$ cat config.mk
export PLATFORM = asap7
export DESIGN_NAME = seq_magnitude_comparator_flat
export DESIGN_NICKNAME = d
export VERILOG_FILES = /design/src/rtl/seq_magnitude_comparator_pkg.sv /design/src/rtl/seq_magnitude_comparator_if.sv /design/src/rtl/seq_magnitude_comparator_cmp_chunk.sv /design/src/rtl/seq_magnitude_comparator.sv /design/src/flat_wrapper.sv
export SDC_FILE = /design/constraint.sdc
export NUM_CORES = 1
export LEC_CHECK = 0
export BUFFER_PORTS_ARGS = -buffer_cell BUFx3_ASAP7_75t_R
export CORE_MARGIN = 1.2
export CORE_UTILIZATION = 39
export CORNER = BC
export DETAILED_ROUTE_END_ITERATION = 10
export PLACE_DENSITY = 0.68
export SETUP_SLACK_MARGIN = 5.0
export SLEW_MARGIN = 40
export SYNTH_ARGS = -nofsm -noshare
export SYNTH_HDL_FRONTEND = slang
export SYNTH_SLANG_ARGS = --single-unit
$ cat constraint.sdc
# times in ps, capacitances in fF
create_clock -name clk -period 256 [get_ports clk]
set_input_delay 51.2 -clock clk [delete_from_list [all_inputs] [get_ports clk]]
set_output_delay 51.2 -clock clk [all_outputs]
set_load 10 [all_outputs]
$ cat src/rtl/seq_magnitude_comparator_pkg.sv
// seq_cmp_pkg: shared types and helpers for the sequential magnitude comparator.
//   cmp_state_e : controller states (IDLE, COMPARE, DONE)
//   cmp_res_t   : result encoding {gt, lt, eq} with constants RES_GT/RES_LT/RES_EQ
//   flip_msb    : signed-mode sign-bit inversion applied at operand capture
package seq_cmp_pkg;

  typedef enum logic [1:0] {
    IDLE    = 2'd0,
    COMPARE = 2'd1,
    DONE    = 2'd2
  } cmp_state_e;

  // Bit order matches the output flags {xgty, xlty, xeqy}.
  typedef logic [2:0] cmp_res_t;
  localparam cmp_res_t RES_GT = 3'b100;
  localparam cmp_res_t RES_LT = 3'b010;
  localparam cmp_res_t RES_EQ = 3'b001;

  // Inverting the sign bit maps two's-complement order onto unsigned order,
  // so the chunk datapath only ever performs unsigned compares.
  function automatic logic flip_msb(input logic msb, input logic is_signed);
    return msb ^ is_signed;
  endfunction

endpackage

$ cat src/rtl/seq_magnitude_comparator_if.sv
// seq_magnitude_comparator_if: handshake and data bundle for the comparator.
//   Input side : in_valid, in_ready, x, y, is_signed
//   Output side: out_valid, out_ready, xgty, xlty, xeqy, busy
//   Modports   : master (producer/consumer side), slave (comparator side)
interface seq_magnitude_comparator_if #(
  parameter int W = 32
);
  logic         in_valid;
  logic         in_ready;
  logic [W-1:0] x;
  logic [W-1:0] y;
  logic         is_signed;
  logic         out_valid;
  logic         out_ready;
  logic         xgty;
  logic         xlty;
  logic         xeqy;
  logic         busy;

  modport master (
    output in_valid, x, y, is_signed, out_ready,
    input  in_ready, out_valid, xgty, xlty, xeqy, busy
  );

  modport slave (
    input  in_valid, x, y, is_signed, out_ready,
    output in_ready, out_valid, xgty, xlty, xeqy, busy
  );
endinterface

$ cat src/rtl/seq_magnitude_comparator_cmp_chunk.sv
// cmp_chunk: combinational unsigned comparator for one C-bit chunk.
//   a, b : chunk operands
//   gt   : a > b,  lt : a < b,  eq : a == b
module cmp_chunk #(
  parameter int C = 4
) (
  input  logic [C-1:0] a,
  input  logic [C-1:0] b,
  output logic         gt,
  output logic         lt,
  output logic         eq
);
  assign gt = (a > b);
  assign lt = (a < b);
  assign eq = (a == b);
endmodule

$ cat src/rtl/seq_magnitude_comparator.sv
// seq_magnitude_comparator: multi-cycle W-bit magnitude compare, MSB-first,
// one C-bit chunk per clock, unsigned or two's-complement per operation.
//   clk   : rising-edge clock
//   rst_n : asynchronous active-low reset
//   bus   : slave modport of seq_magnitude_comparator_if (valid/ready in,
//           valid/ready out, operands, is_signed, xgty/xlty/xeqy, busy)
// Build option SEQ_CMP_EARLY_EXIT_EN: when defined, COMPARE ends on the first
// differing chunk; otherwise it always runs W/C cycles. Results are identical.
import seq_cmp_pkg::*;

module seq_magnitude_comparator #(
  parameter int W = 32,
  parameter int C = 4
) (
  input logic                      clk,
  input logic                      rst_n,
  seq_magnitude_comparator_if.slave bus
);
  localparam int NC = W / C;
  localparam int IW = (NC > 1) ? $clog2(NC) : 1;

  localparam logic [1:0] ST_IDLE    = IDLE;
  localparam logic [1:0] ST_COMPARE = COMPARE;
  localparam logic [1:0] ST_DONE    = DONE;

  generate
    if ((C < 1) || (C > W) || ((W % C) != 0)) begin : g_param_check
      $error("seq_magnitude_comparator: need 1 <= C <= W and W %% C == 0");
    end
  endgenerate

  logic [1:0]    state;
  logic [W-1:0]  xr;
  logic [W-1:0]  yr;
  logic [IW-1:0] idx;
  logic          decided;
  cmp_res_t      res;

  logic [W-1:0]  xcap;
  logic [W-1:0]  ycap;
  logic [C-1:0]  xc;
  logic [C-1:0]  yc;
  logic          c_gt;
  logic          c_lt;
  logic          c_eq;

  // Capture path: sign-bit flip makes the chunk compare order-correct for signed.
  always_comb begin
    xcap        = bus.x;
    ycap        = bus.y;
    xcap[W-1]   = flip_msb(bus.x[W-1], bus.is_signed);
    ycap[W-1]   = flip_msb(bus.y[W-1], bus.is_signed);
  end

  // Single chunk comparator, fed by an index-driven mux.
  assign xc = xr[int'(idx)*C +: C];
  assign yc = yr[int'(idx)*C +: C];

  cmp_chunk #(.C(C)) u_cmp_chunk (
    .a  (xc),
    .b  (yc),
    .gt (c_gt),
    .lt (c_lt),
    .eq (c_eq)
  );

  always_ff @(posedge clk or negedge rst_n) begin
    if (!rst_n) begin
      state   <= ST_IDLE;
      xr      <= '0;
      yr      <= '0;
      idx     <= '0;
      decided <= 1'b0;
      res     <= '0;
    end else begin
      case (state)
        ST_IDLE: begin
          if (bus.in_valid) begin
            xr      <= xcap;
            yr      <= ycap;
            idx     <= IW'(NC - 1);
            decided <= 1'b0;
            state   <= ST_COMPARE;
          end
        end
        ST_COMPARE: begin
          // First difference wins; later chunks cannot overwrite it.
          if (!decided && !c_eq) begin
            decided <= 1'b1;
            res     <= c_gt ? RES_GT : RES_LT;
          end else if (!decided && (idx == '0)) begin
            res     <= RES_EQ;
          end
`ifdef SEQ_CMP_EARLY_EXIT_EN
          if ((!decided && !c_eq) || (idx == '0)) begin
            state <= ST_DONE;
          end else begin
            idx <= idx - IW'(1);
          end
`else
          if (idx == '0) begin
            state <= ST_DONE;
          end else begin
            idx <= idx - IW'(1);
          end
`endif
        end
        ST_DONE: begin
          if (bus.out_ready) begin
            state <= ST_IDLE;
          end
        end
        default: state <= ST_IDLE;
      endcase
    end
  end

  // All outputs decode registered state only.
  assign bus.in_ready  = (state == ST_IDLE);
  assign bus.busy      = (state != ST_IDLE);
  assign bus.out_valid = (state == ST_DONE);
  assign bus.xgty      = res[2];
  assign bus.xlty      = res[1];
  assign bus.xeqy      = res[0];

endmodule

$ cat src/flat_wrapper.sv
// flat-port wrapper written by rule: the top's interface ports become plain ports
module seq_magnitude_comparator_flat 
#(
  parameter int W = 32,
  parameter int C = 4
)
  (clk, rst_n, bus_in_valid, bus_x, bus_y, bus_is_signed, bus_out_ready, bus_in_ready, bus_out_valid, bus_xgty, bus_xlty, bus_xeqy, bus_busy);
  seq_magnitude_comparator_if #(.W(W)) bus_i ();
  input logic clk;
  input logic rst_n;
  input wire logic [$bits(bus_i.in_valid)-1:0] bus_in_valid;
  input wire logic [$bits(bus_i.x)-1:0] bus_x;
  input wire logic [$bits(bus_i.y)-1:0] bus_y;
  input wire logic [$bits(bus_i.is_signed)-1:0] bus_is_signed;
  input wire logic [$bits(bus_i.out_ready)-1:0] bus_out_ready;
  output wire logic [$bits(bus_i.in_ready)-1:0] bus_in_ready;
  output wire logic [$bits(bus_i.out_valid)-1:0] bus_out_valid;
  output wire logic [$bits(bus_i.xgty)-1:0] bus_xgty;
  output wire logic [$bits(bus_i.xlty)-1:0] bus_xlty;
  output wire logic [$bits(bus_i.xeqy)-1:0] bus_xeqy;
  output wire logic [$bits(bus_i.busy)-1:0] bus_busy;
  assign bus_i.in_valid = bus_in_valid;
  assign bus_i.x = bus_x;
  assign bus_i.y = bus_y;
  assign bus_i.is_signed = bus_is_signed;
  assign bus_i.out_ready = bus_out_ready;
  assign bus_in_ready = bus_i.in_ready;
  assign bus_out_valid = bus_i.out_valid;
  assign bus_xgty = bus_i.xgty;
  assign bus_xlty = bus_i.xlty;
  assign bus_xeqy = bus_i.xeqy;
  assign bus_busy = bus_i.busy;
  seq_magnitude_comparator #(.W(W), .C(C)) u_core (.clk(clk), .rst_n(rst_n), .bus(bus_i));
endmodule
==> flow_summary.toml, run 1 <==
[place]
port_buffers = 74
dp_hpwl_um = 849
gp_congestion = 0.571

[critical_path]
arrival_ps = 283
startpoint_type = "flop"
slowest_stage = "DFFASRHQNx1"
reg2reg_depth = 9
cp-end-kind = "flop"
r2r_slack_ps = 7
cp_cell_sequence = "BUFx6f > BUFx6f > NAND2x1 > AO33x2 > AO221x1 > AO22x2 > OA31x2 > OR3x1 > NAND2x1"
crit_type = "flop to flop"
crit_required_ps = 291
path_max_fanout = 12
slowest_delay_ps = 47

[synthesis]
synth_common_cells = "DFFASRHQNx1 (73), AO21x1 (65), NOR2x1 (61)"
synth_fa_ha_area_share_pct = 0.238
synth-seq-cells = 73
ys_top_cells_by_area = "DFFASRHQNx1 (50%), AO21x1 (10%), NOR2x1 (9.7%)"
ys_types = 31
synthXorXnorAreaFrac_pct = 0.582
synth_compound_area_share_pct = 21.6
synth_most_common_cell = "DFFASRHQNx1"
synth_warnings = 1
synth-async-reset-ratio_pct = 100
synth_top_area_cell = "DFFASRHQNx1"
syn_area_um2 = 55.1
syn_inst = 366
synth_comb_area_leader = "compound AO/OA/AOI/OAI gates"
synth.avg_cell_area_um2 = 0.151
synth_top_area_share_pct = 50.2
ys_seq_area_share_pct = 50.2
ys.flop_type = "DFFASRHQNx1"
synthSimpleGateAreaFrac_pct = 21.6

[sta]
report.final.hold_viol_count = 0
clock_skew_ps = 3.43
maxSlewViolCount = 0
slew_headroom_pct = 50.9
fin_crit_sh_pct = 97.2
final.setup.tns_ps = 0
fin_crit_ps = 249
rsz0062_at_grt = "yes"
setup_viol = 0
tightestPinTransition_ps = 157
fmax_ghz = 4.02

[global_route]
grt_start_max_net_pins = 60
grt-ovfl-total = 0
grt_pass1_vias = 3606
grt_pass1_wl_um = 1800
globalRouteTotalUtil_pct = 6.82

[cts]
cts_made_buffers = 9
cts_tree = "built"
hold_buffers = 0
clock_latency_ps = 48
cts_sinks = 73
clk_path_buf_depth = 2
root_buffer = "BUFx4"
cts_resized = 0
cts_max_level = 3
clkTransAtPathRegs_ps = 17

[die]
io_pins = 75
core_um2 = 137
initial_utilization_pct = 40.2
die-height_um = 14.3
rows = 43
die_width_um = 14.3
die_area_um2 = 204

[layout]
fillers = 743
seq_area_um2 = 27.7
multiInputGateArea_um2 = 24.4
drive_gt1_share_pct = 29.3
syn_to_final_growth_pct = 24.6
n_antenna_cell = 0
fin_util_pct = 50.1
final_nets = 586

[drt]
first_pass_iters = 4
wl_per_cell_um = 1.86
drc = 0
first_iter_violations = 152
wirelength_um = 1130
drt-vias-per-instance = 6.19
via_count = 3765
ant_nets = 0

[power_and_ir_drop]
clockPowerShare_pct = 11.6
cellPowerDensity_nw_per_um2 = 37500
combPwrFrac_pct = 52.5
power_switching_mw = 1.04
power_mw = 2.58
p_int_mw = 1.54
leakagePower_nw = 33.0
pwr-share-seq_pct = 35.9
netSwitchingFraction_pct = 40.3
peakVddDrop_uv = 8250

[status]
status = "finished clean"

[run]
cap_violations = 0

[hold_path]
hold_path.class = "primary input to asynchronous set/reset pin"
-- sequential cells by signal, summed over array words and instances (netlist names) --
signal          count
u_core.xr          32
u_core.yr          32
u_core.idx          3
u_core.res          3
u_core.state        2
u_core.decided      1
-- worst max-delay path: cells and delay by family (launching register included) --
family          cells  cell delay, ps
simple gates        3              38
flops               1              47
buf+inv             2              42
compound gates      4             105
-- routing by layer --
metal  up-vias  wire length (µm)  GRT usage, %
M6           0                 0             0
M7           -                 0             0
M2        2008               459          16.0
M5           0                58          3.02
M1        1460                 -             -
M3         250               513          12.5
M4          47                97          2.15
-- stage by stage --
stage | area (µm²) | setup WS [ps] | cells | hold WS [ps]
6_report | 68.7 | 7.20 | 608 | 10.2
2_1_floorplan | 58.3 | 18.4 | 438 | 34.3
3_5_place_dp | 66.5 | 7.71 | 586 | 41.2
4_1_cts | 68.5 | 6.60 | 605 | 12.7
3_3_place_gp | 66.5 | 9.81 | 586 | 41.1
5_1_grt | 68.7 | 2.54 | 608 | 9.27
-- kinds of logic (layout without fill, tap and decap cells) --
kind of cell    after synthesis  after routing
compound gates              112            112
xor+xnor                      2              2
fa+ha+maj                     1              1
buf+inv                      41            125
flops                        73             73
other cells                   1             73
simple gates                136            136
-- worst paths after layout --
check                                          start                   endpoint
min reg2reg                u_core.res[0]$_DFFE_PN0P_  u_core.res[0]$_DFFE_PN0P_
min in group clk                           bus_y[27]  u_core.yr[27]$_DFFE_PN0P_
max reg2reg                u_core.idx[0]$_DFFE_PN0P_  u_core.res[2]$_DFFE_PN0P_
max in group asynchronous                      rst_n  u_core.xr[18]$_DFFE_PN0P_
max                        u_core.idx[0]$_DFFE_PN0P_  u_core.res[2]$_DFFE_PN0P_
min                                            rst_n   u_core.yr[3]$_DFFE_PN0P_
-- cell type report --
class                           instances  area share (%)
Sequential cell                        73            40.3
Multi-Input combinational cell        251            35.5
Timing Repair Buffer                   89            11.8
Tie cell                               73            4.65
Tap cell                               86            3.65
Clock buffer                           12            2.10
Inverter                               19            1.42
Clock inverter                          4           0.445
Timing Repair inverter                  1           0.127
-- repair_timing --
action                                  CTS  global route
gates cloned                              0             1
endpoints found under the setup margin    1             2
setup buffers                             3             2
-- cell usage in the layout (no fill, tap or decap), types with 4 or more instances in the layout --
cell / count
BUFx3: 83
DFFASRHQNx1: 73
TIEHIx1: 73
AO21x1: 65
NOR2x1: 61
NAND2x1: 48
INVx1: 18
AND2x2: 16
AOI21x1: 10
BUFx4: 9
AO33x2: 8
BUFx6f: 6
OA21x2: 5
OA211x2: 5
AO32x1: 4
OR2x2: 4
-- power groups by stage --
stage	combinational (mW)	clock [mW]	sequential (mW)
after floorplan	1.19	0	0.903
after global placement	1.30	0	0.939
after detailed placement	1.31	0	0.938
after CTS	1.33	0.303	0.928
after global routing	1.41	0.316	0.938
final	1.35	0.297	0.925
No activity file was read; power rests on OpenSTA's default activity.
==> run 2, diff against run 1 <==
- CORE_UTILIZATION: 39 -> 55
- PLACE_DENSITY: 0.68 -> 0.87
==> run 2 against run 1 <==
- final cell count decreased by 1.8%
- flip-flop and latch count unchanged
- cell area grew 1.2%
- core utilization rose by 22 points
- die area down 25%
- non-clock buffer count rose by 3
==> flow_summary.toml, run 2 (same netlist as run 1, synthesis figures left out) <==
[layout]
fillers = 496
fin_util_pct = 72.0
seq_area_um2 = 27.7
multiInputGateArea_um2 = 24.5
final_cell_mix = "BUFx3 (81), DFFASRHQNx1 (73), TIEHIx1 (73)"
fin_area_um2 = 69.6
final_nets = 589
final_common_cell = "BUFx3"
n_antenna_cell = 0
syn_to_final_growth_pct = 26.1
drive_gt1_share_pct = 29.9
top_regs = "u_core.xr x32, u_core.yr x32"

[cts]
clk_path_buf_depth = 2
cts_made_buffers = 9
cts_tree = "built"
cts_max_level = 3
clock_latency_ps = 49
cts_sinks = 73
root_buffer = "BUFx2"
clkTransAtPathRegs_ps = 30

[die]
die_area_um2 = 154
rows = 36
initial_utilization_pct = 57.1
die-height_um = 12.4
io_pins = 75
core_um2 = 96.6
die_width_um = 12.4

[place]
gp_congestion = 0.569
dp_hpwl_um = 810
port_buffers = 74
placed_cell_area_um2 = 65.9
dpl_worst_slack_ps = 10.7

[sta]
fmax_ghz = 4.02
setup_viol = 0
maxSlewViolCount = 0
slew_headroom_pct = 67.6
fin_crit_ps = 248
clock_skew_ps = 5.59
rsz0062_at_grt = "yes"
fin_crit_sh_pct = 97.1
tightestPinTransition_ps = 104
final.setup.tns_ps = 0
report.final.hold_viol_count = 0
fin_ws_ps = 7.54

[power_and_ir_drop]
peakVddDrop_uv = 11600
leakagePower_nw = 33.8
power_mw = 2.60
cellPowerDensity_nw_per_um2 = 37400

[drt]
drt-vias-per-instance = 6.46
wl_per_cell_um = 1.81
wl_m2_um = 378
wirelength_um = 1080
ant_nets = 0
route.m3.wl_um = 529
via_count = 3857
routed-wl-m4_um = 119
drc = 0
first_iter_violations = 123
first_pass_iters = 4

[status]
status = "finished clean"

[critical_path]
cp-end-kind = "flop"
startpoint_type = "flop"
slowest_stage = "DFFASRHQNx1"
arrival_ps = 283
path_max_fanout = 15
critPathBufInv = 2
cp_cell_sequence = "BUFx6f > BUFx12f > NAND2x1 > OA21x2 > AO32x1 > AOI211x1 > AO22x2 > OA31x2 > AO21x1 > AND2x2"
crit_family = "compound AO/OA/AOI/OAI gates"
crit_required_ps = 290
slowest_delay_ps = 46
crit_type = "flop to flop"

[global_route]
grt_pass1_vias = 3639
globalRouteTotalUtil_pct = 8.74
grt_pass1_wl_um = 1730
grt_start_max_net_pins = 74
grt-ovfl-total = 0

[run]
cap_violations = 0

[hold_path]
hold_path.class = "primary input to asynchronous set/reset pin"
run 2: cell types whose count changed in the layout (fill, tap and decap cells not counted), moves of 2 or more:
cell          before  now
BUFx16f            0    2
BUFx2              0   10
BUFx3             83   81
BUFx4              9    0
BUFx8              3    1
CKINVDCx5p33       0    2
INVx3              3    0
INVx5              0    2
run 2: area by class of cell:
cell class	instances	share of cell area, %
multi-input cells	251	35.2
well taps	72	3.02
tie cells	73	4.59
inverters	19	1.40
clock buffers	11	1.53
repair buffers	92	13.0
flip-flops and latches	73	39.8
clock inverters	5	1.34
repair inverters	1	0.126
run 2: per-stage QoR:
step                hold WS (ps)  instances
global route                4.11        597
CTS                         9.67        591
floorplan                   34.3        438
detailed placement          40.5        571
finish                      7.68        597
global placement            40.6        571
run 2: metal layers:
metal | vias to the layer above | GRT usage (%) | share of wire (%)
M4 | 52 | 2.70 | 11
M2 | 2053 | 19.6 | 35
M6 | 0 | 0 | 0
M1 | 1466 | - | -
M7 | - | 0 | 0
M5 | 0 | 3.40 | 5.1
M3 | 286 | 17.3 | 49
run 2: worst paths after layout:
kind                                            from                   endpoint  slack (ps)  cells after the start
min in group clk                           bus_x[19]  u_core.xr[19]$_DFFE_PN0P_          10                      2
min                                            rst_n  u_core.yr[12]$_DFFE_PN0P_           8                      2
min reg2reg                u_core.res[0]$_DFFE_PN0P_  u_core.res[0]$_DFFE_PN0P_          41                      1
max reg2reg                u_core.idx[0]$_DFFE_PN0P_  u_core.res[1]$_DFFE_PN0P_           8                     10
max                        u_core.idx[0]$_DFFE_PN0P_  u_core.res[1]$_DFFE_PN0P_           8                     10
max in group asynchronous                      rst_n  u_core.yr[27]$_DFFE_PN0P_         200                      3
run 2: what timing repair did:
item                                    4_1_cts  5_1_grt
hold buffers                                  0        1
endpoints found under the setup margin        1        2
hold endpoints to repair                      0        7
resized for setup                             0        4
pin swaps                                     0        3
gates cloned                                  0        1
setup buffers                                 4        2
run 2: power breakdown:
group / internal, mW / switching, mW
clock: 0.109 / 0.171
sequential: 0.730 / 0.194
combinational: 0.695 / 0.703
total: 1.53 / 1.07
==> run 3, diff against run 2 <==
- ABC_AREA: unset -> 1
- PLACE_DENSITY: 0.87 -> 0.86
==> run 3 against run 2 <==
- die area grew 8.6%
- clock skew shrank 1.0 ps
- register-to-register slack gained 9 ps
- via count grew 4.6%
- hold slack gained 0.78 ps
- cell area grew 5.5%
- clock power shrank 17%
- critical path depth grew 3
- highest routed layer unchanged
==> flow_summary.toml, run 3 <==
[synthesis]
syn_area_um2 = 61.1
synth-async-reset-ratio_pct = 100
synth_most_common_cell = "NOR2x1"
ys_types = 25
ys.flop_type = "DFFASRHQNx1"
synth_warnings = 1
syn_inst = 417
synth_top_area_share_pct = 45.3
synth.avg_cell_area_um2 = 0.146
ys_top_cells_by_area = "DFFASRHQNx1 (45%), NOR2x1 (15%), AO21x1 (9.3%)"
ys_seq_area_share_pct = 45.3
synth_common_cells = "NOR2x1 (105), DFFASRHQNx1 (73), AO21x1 (65)"
synth-seq-cells = 73
synth_top_area_cell = "DFFASRHQNx1"

[cts]
clk_path_buf_depth = 2
hold_buffers = 0
cts_made_buffers = 9
cts_sinks = 73
clkTransAtPathRegs_ps = 25
root_buffer = "BUFx2"
cts_resized = 0
cts_tree = "built"
cts_max_level = 3
clock_latency_ps = 48

[drt]
wl_per_cell_um = 1.71
first_iter_violations = 92
ant_nets = 0
first_pass_iters = 4
via_count = 4036
drt-vias-per-instance = 6.28
wirelength_um = 1100
drc = 0

[hold_path]
hold_path.class = "primary input to asynchronous set/reset pin"

[place]
gp_congestion = 0.541
dpl_worst_slack_ps = 17.4
dp_hpwl_um = 838
placed_cell_area_um2 = 71.6
port_buffers = 74

[layout]
final_common_cell = "NOR2x1"
drive_gt1_share_pct = 22.9
final_cell_mix = "NOR2x1 (105), BUFx3 (81), DFFASRHQNx1 (73), TIEHIx1 (73), AO21x1 (65)"
final_nets = 633
syn_to_final_growth_pct = 20.2
fin_area_um2 = 73.4
fillers = 577
top_regs = "u_core.xr x32, u_core.yr x32"
n_antenna_cell = 0

[sta]
slew_headroom_pct = 57.7
report.final.hold_viol_count = 0
setup_viol = 0
final.setup.tns_ps = 0
fin_crit_ps = 239
fin_crit_sh_pct = 93.5
maxSlewViolCount = 0
clock_skew_ps = 4.55
fmax_ghz = 4.18
fin_ws_ps = 16.6
tightestPinTransition_ps = 135
rsz0062_at_grt = "no"

[critical_path]
cp-end-kind = "flop"
startpoint_type = "flop"
path_max_fanout = 4
crit_required_ps = 289
crit_type = "flop to flop"
reg2reg_depth = 13
arrival_ps = 273

[power_and_ir_drop]
peakVddDrop_uv = 16600
leakagePower_nw = 34.4
cellPowerDensity_nw_per_um2 = 40100

[global_route]
grt-ovfl-total = 0
globalRouteTotalUtil_pct = 8.38
use_m2_pct = 19.2
m3_usage_pct = 15.8
grtUsagem4_pct = 3.03
grt_pass1_vias = 3850
grt_start_max_net_pins = 55
grt_pass1_wl_um = 1800
busiest_layer = "M2"

[status]
status = "finished clean"

[die]
initial_utilization_pct = 56.8
die_width_um = 12.9
rows = 38
core_um2 = 107
die-height_um = 12.9
io_pins = 75
die_area_um2 = 167

[run]
cap_violations = 0
[run 3: cell count changes after synthesis, sizes merged, moves of 5 or more]
| cell | change |
|---|---|
| AND2 | -13 |
| AO33 | -8 |
| AOI21 | +24 |
| BUF | +5 |
| INV | +5 |
| NAND2 | -22 |
| NOR2 | +56 |
| OA21 | -5 |
| OA211 | -5 |
| OAI21 | +27 |
| XOR2 | +6 |
[run 3: metrics by stage]
| step | util (%) | power (mW) | hold WS, ps | std cells |
|---|---|---|---|---|
| floorplan | - | 2.54 | 34.3 | 489 |
| global placement | 66.6 | 2.66 | 38.7 | 623 |
| detailed placement | 66.6 | 2.69 | 39.6 | 623 |
| CTS | 67.8 | 2.92 | 10.5 | 637 |
| global route | 68.3 | 3.05 | 7.93 | 643 |
| finish | 68.3 | 2.94 | 8.46 | 643 |
[run 3: power breakdown]
| part | switching, mW | internal, mW |
|---|---|---|
| Sequential | 0.219 | 0.727 |
| Combinational | 1.02 | 0.742 |
| Clock | 0.135 | 0.0963 |
[run 3: path summary, 6_finish.rpt]
kind	slack [ps]	to	start
max	17	u_core.res[1]$_DFFE_PN0P_	u_core.idx[0]$_DFFE_PN0P_
min	8	u_core.xr[23]$_DFFE_PN0P_	rst_n
max reg2reg	17	u_core.res[1]$_DFFE_PN0P_	u_core.idx[0]$_DFFE_PN0P_
min reg2reg	40	u_core.res[2]$_DFFE_PN0P_	u_core.res[2]$_DFFE_PN0P_
max in group asynchronous	187	u_core.xr[12]$_DFFE_PN0P_	rst_n
min in group clk	13	u_core.xr[1]$_DFFE_PN0P_	bus_x[1]
[run 3: kinds of logic (layout without fill, tap and decap cells)]
| logic type | count (synthesis) | in the layout | share of synthesized area (%) |
|---|---|---|---|
| flops | 73 | 73 | 45.3 |
| simple gates | 150 | 150 | 22.9 |
| other cells | 1 | 73 | 0.0716 |
| buf+inv | 51 | 129 | 6.66 |
| xor+xnor | 10 | 10 | 2.82 |
| compound gates | 132 | 132 | 22.2 |
[run 3: cell type report]
type	instances	area [µm²]	area share [%]
clock buffers	14	1.22	1.67
inverters	24	1.20	1.63
multi-input cells	292	29.4	40.1
flip-flops and latches	73	27.7	37.7
well taps	76	2.22	3.02
tie cells	73	3.19	4.35
repair buffers	91	8.47	11.5
[run 3: critical path: stages (launching register included)]
cell and delay, ps:
DFFASRHQNx1 49, BUFx3 18, BUFx2 18, BUFx3 16, AOI21x1 10, OAI21x1 11, AOI21x1 14, NOR2x2 16
XOR2x1 21, NOR2x1 10, AOI21x1 13, NAND2x2 13, INVx2 8, NOR2x2 6
[run 3: layer usage]
layer / vias to the layer above / routed length (µm)
M1: 1552 / -
M2: 2178 / 401
M3: 255 / 533
M4: 51 / 112
M5: 0 / 53
M6: 0 / 0
M7: - / 0
[run 3: repair_timing]
action	in CTS	in global routing
hold endpoints to repair	0	0
setup endpoints to repair	0	3
setup buffers	0	5
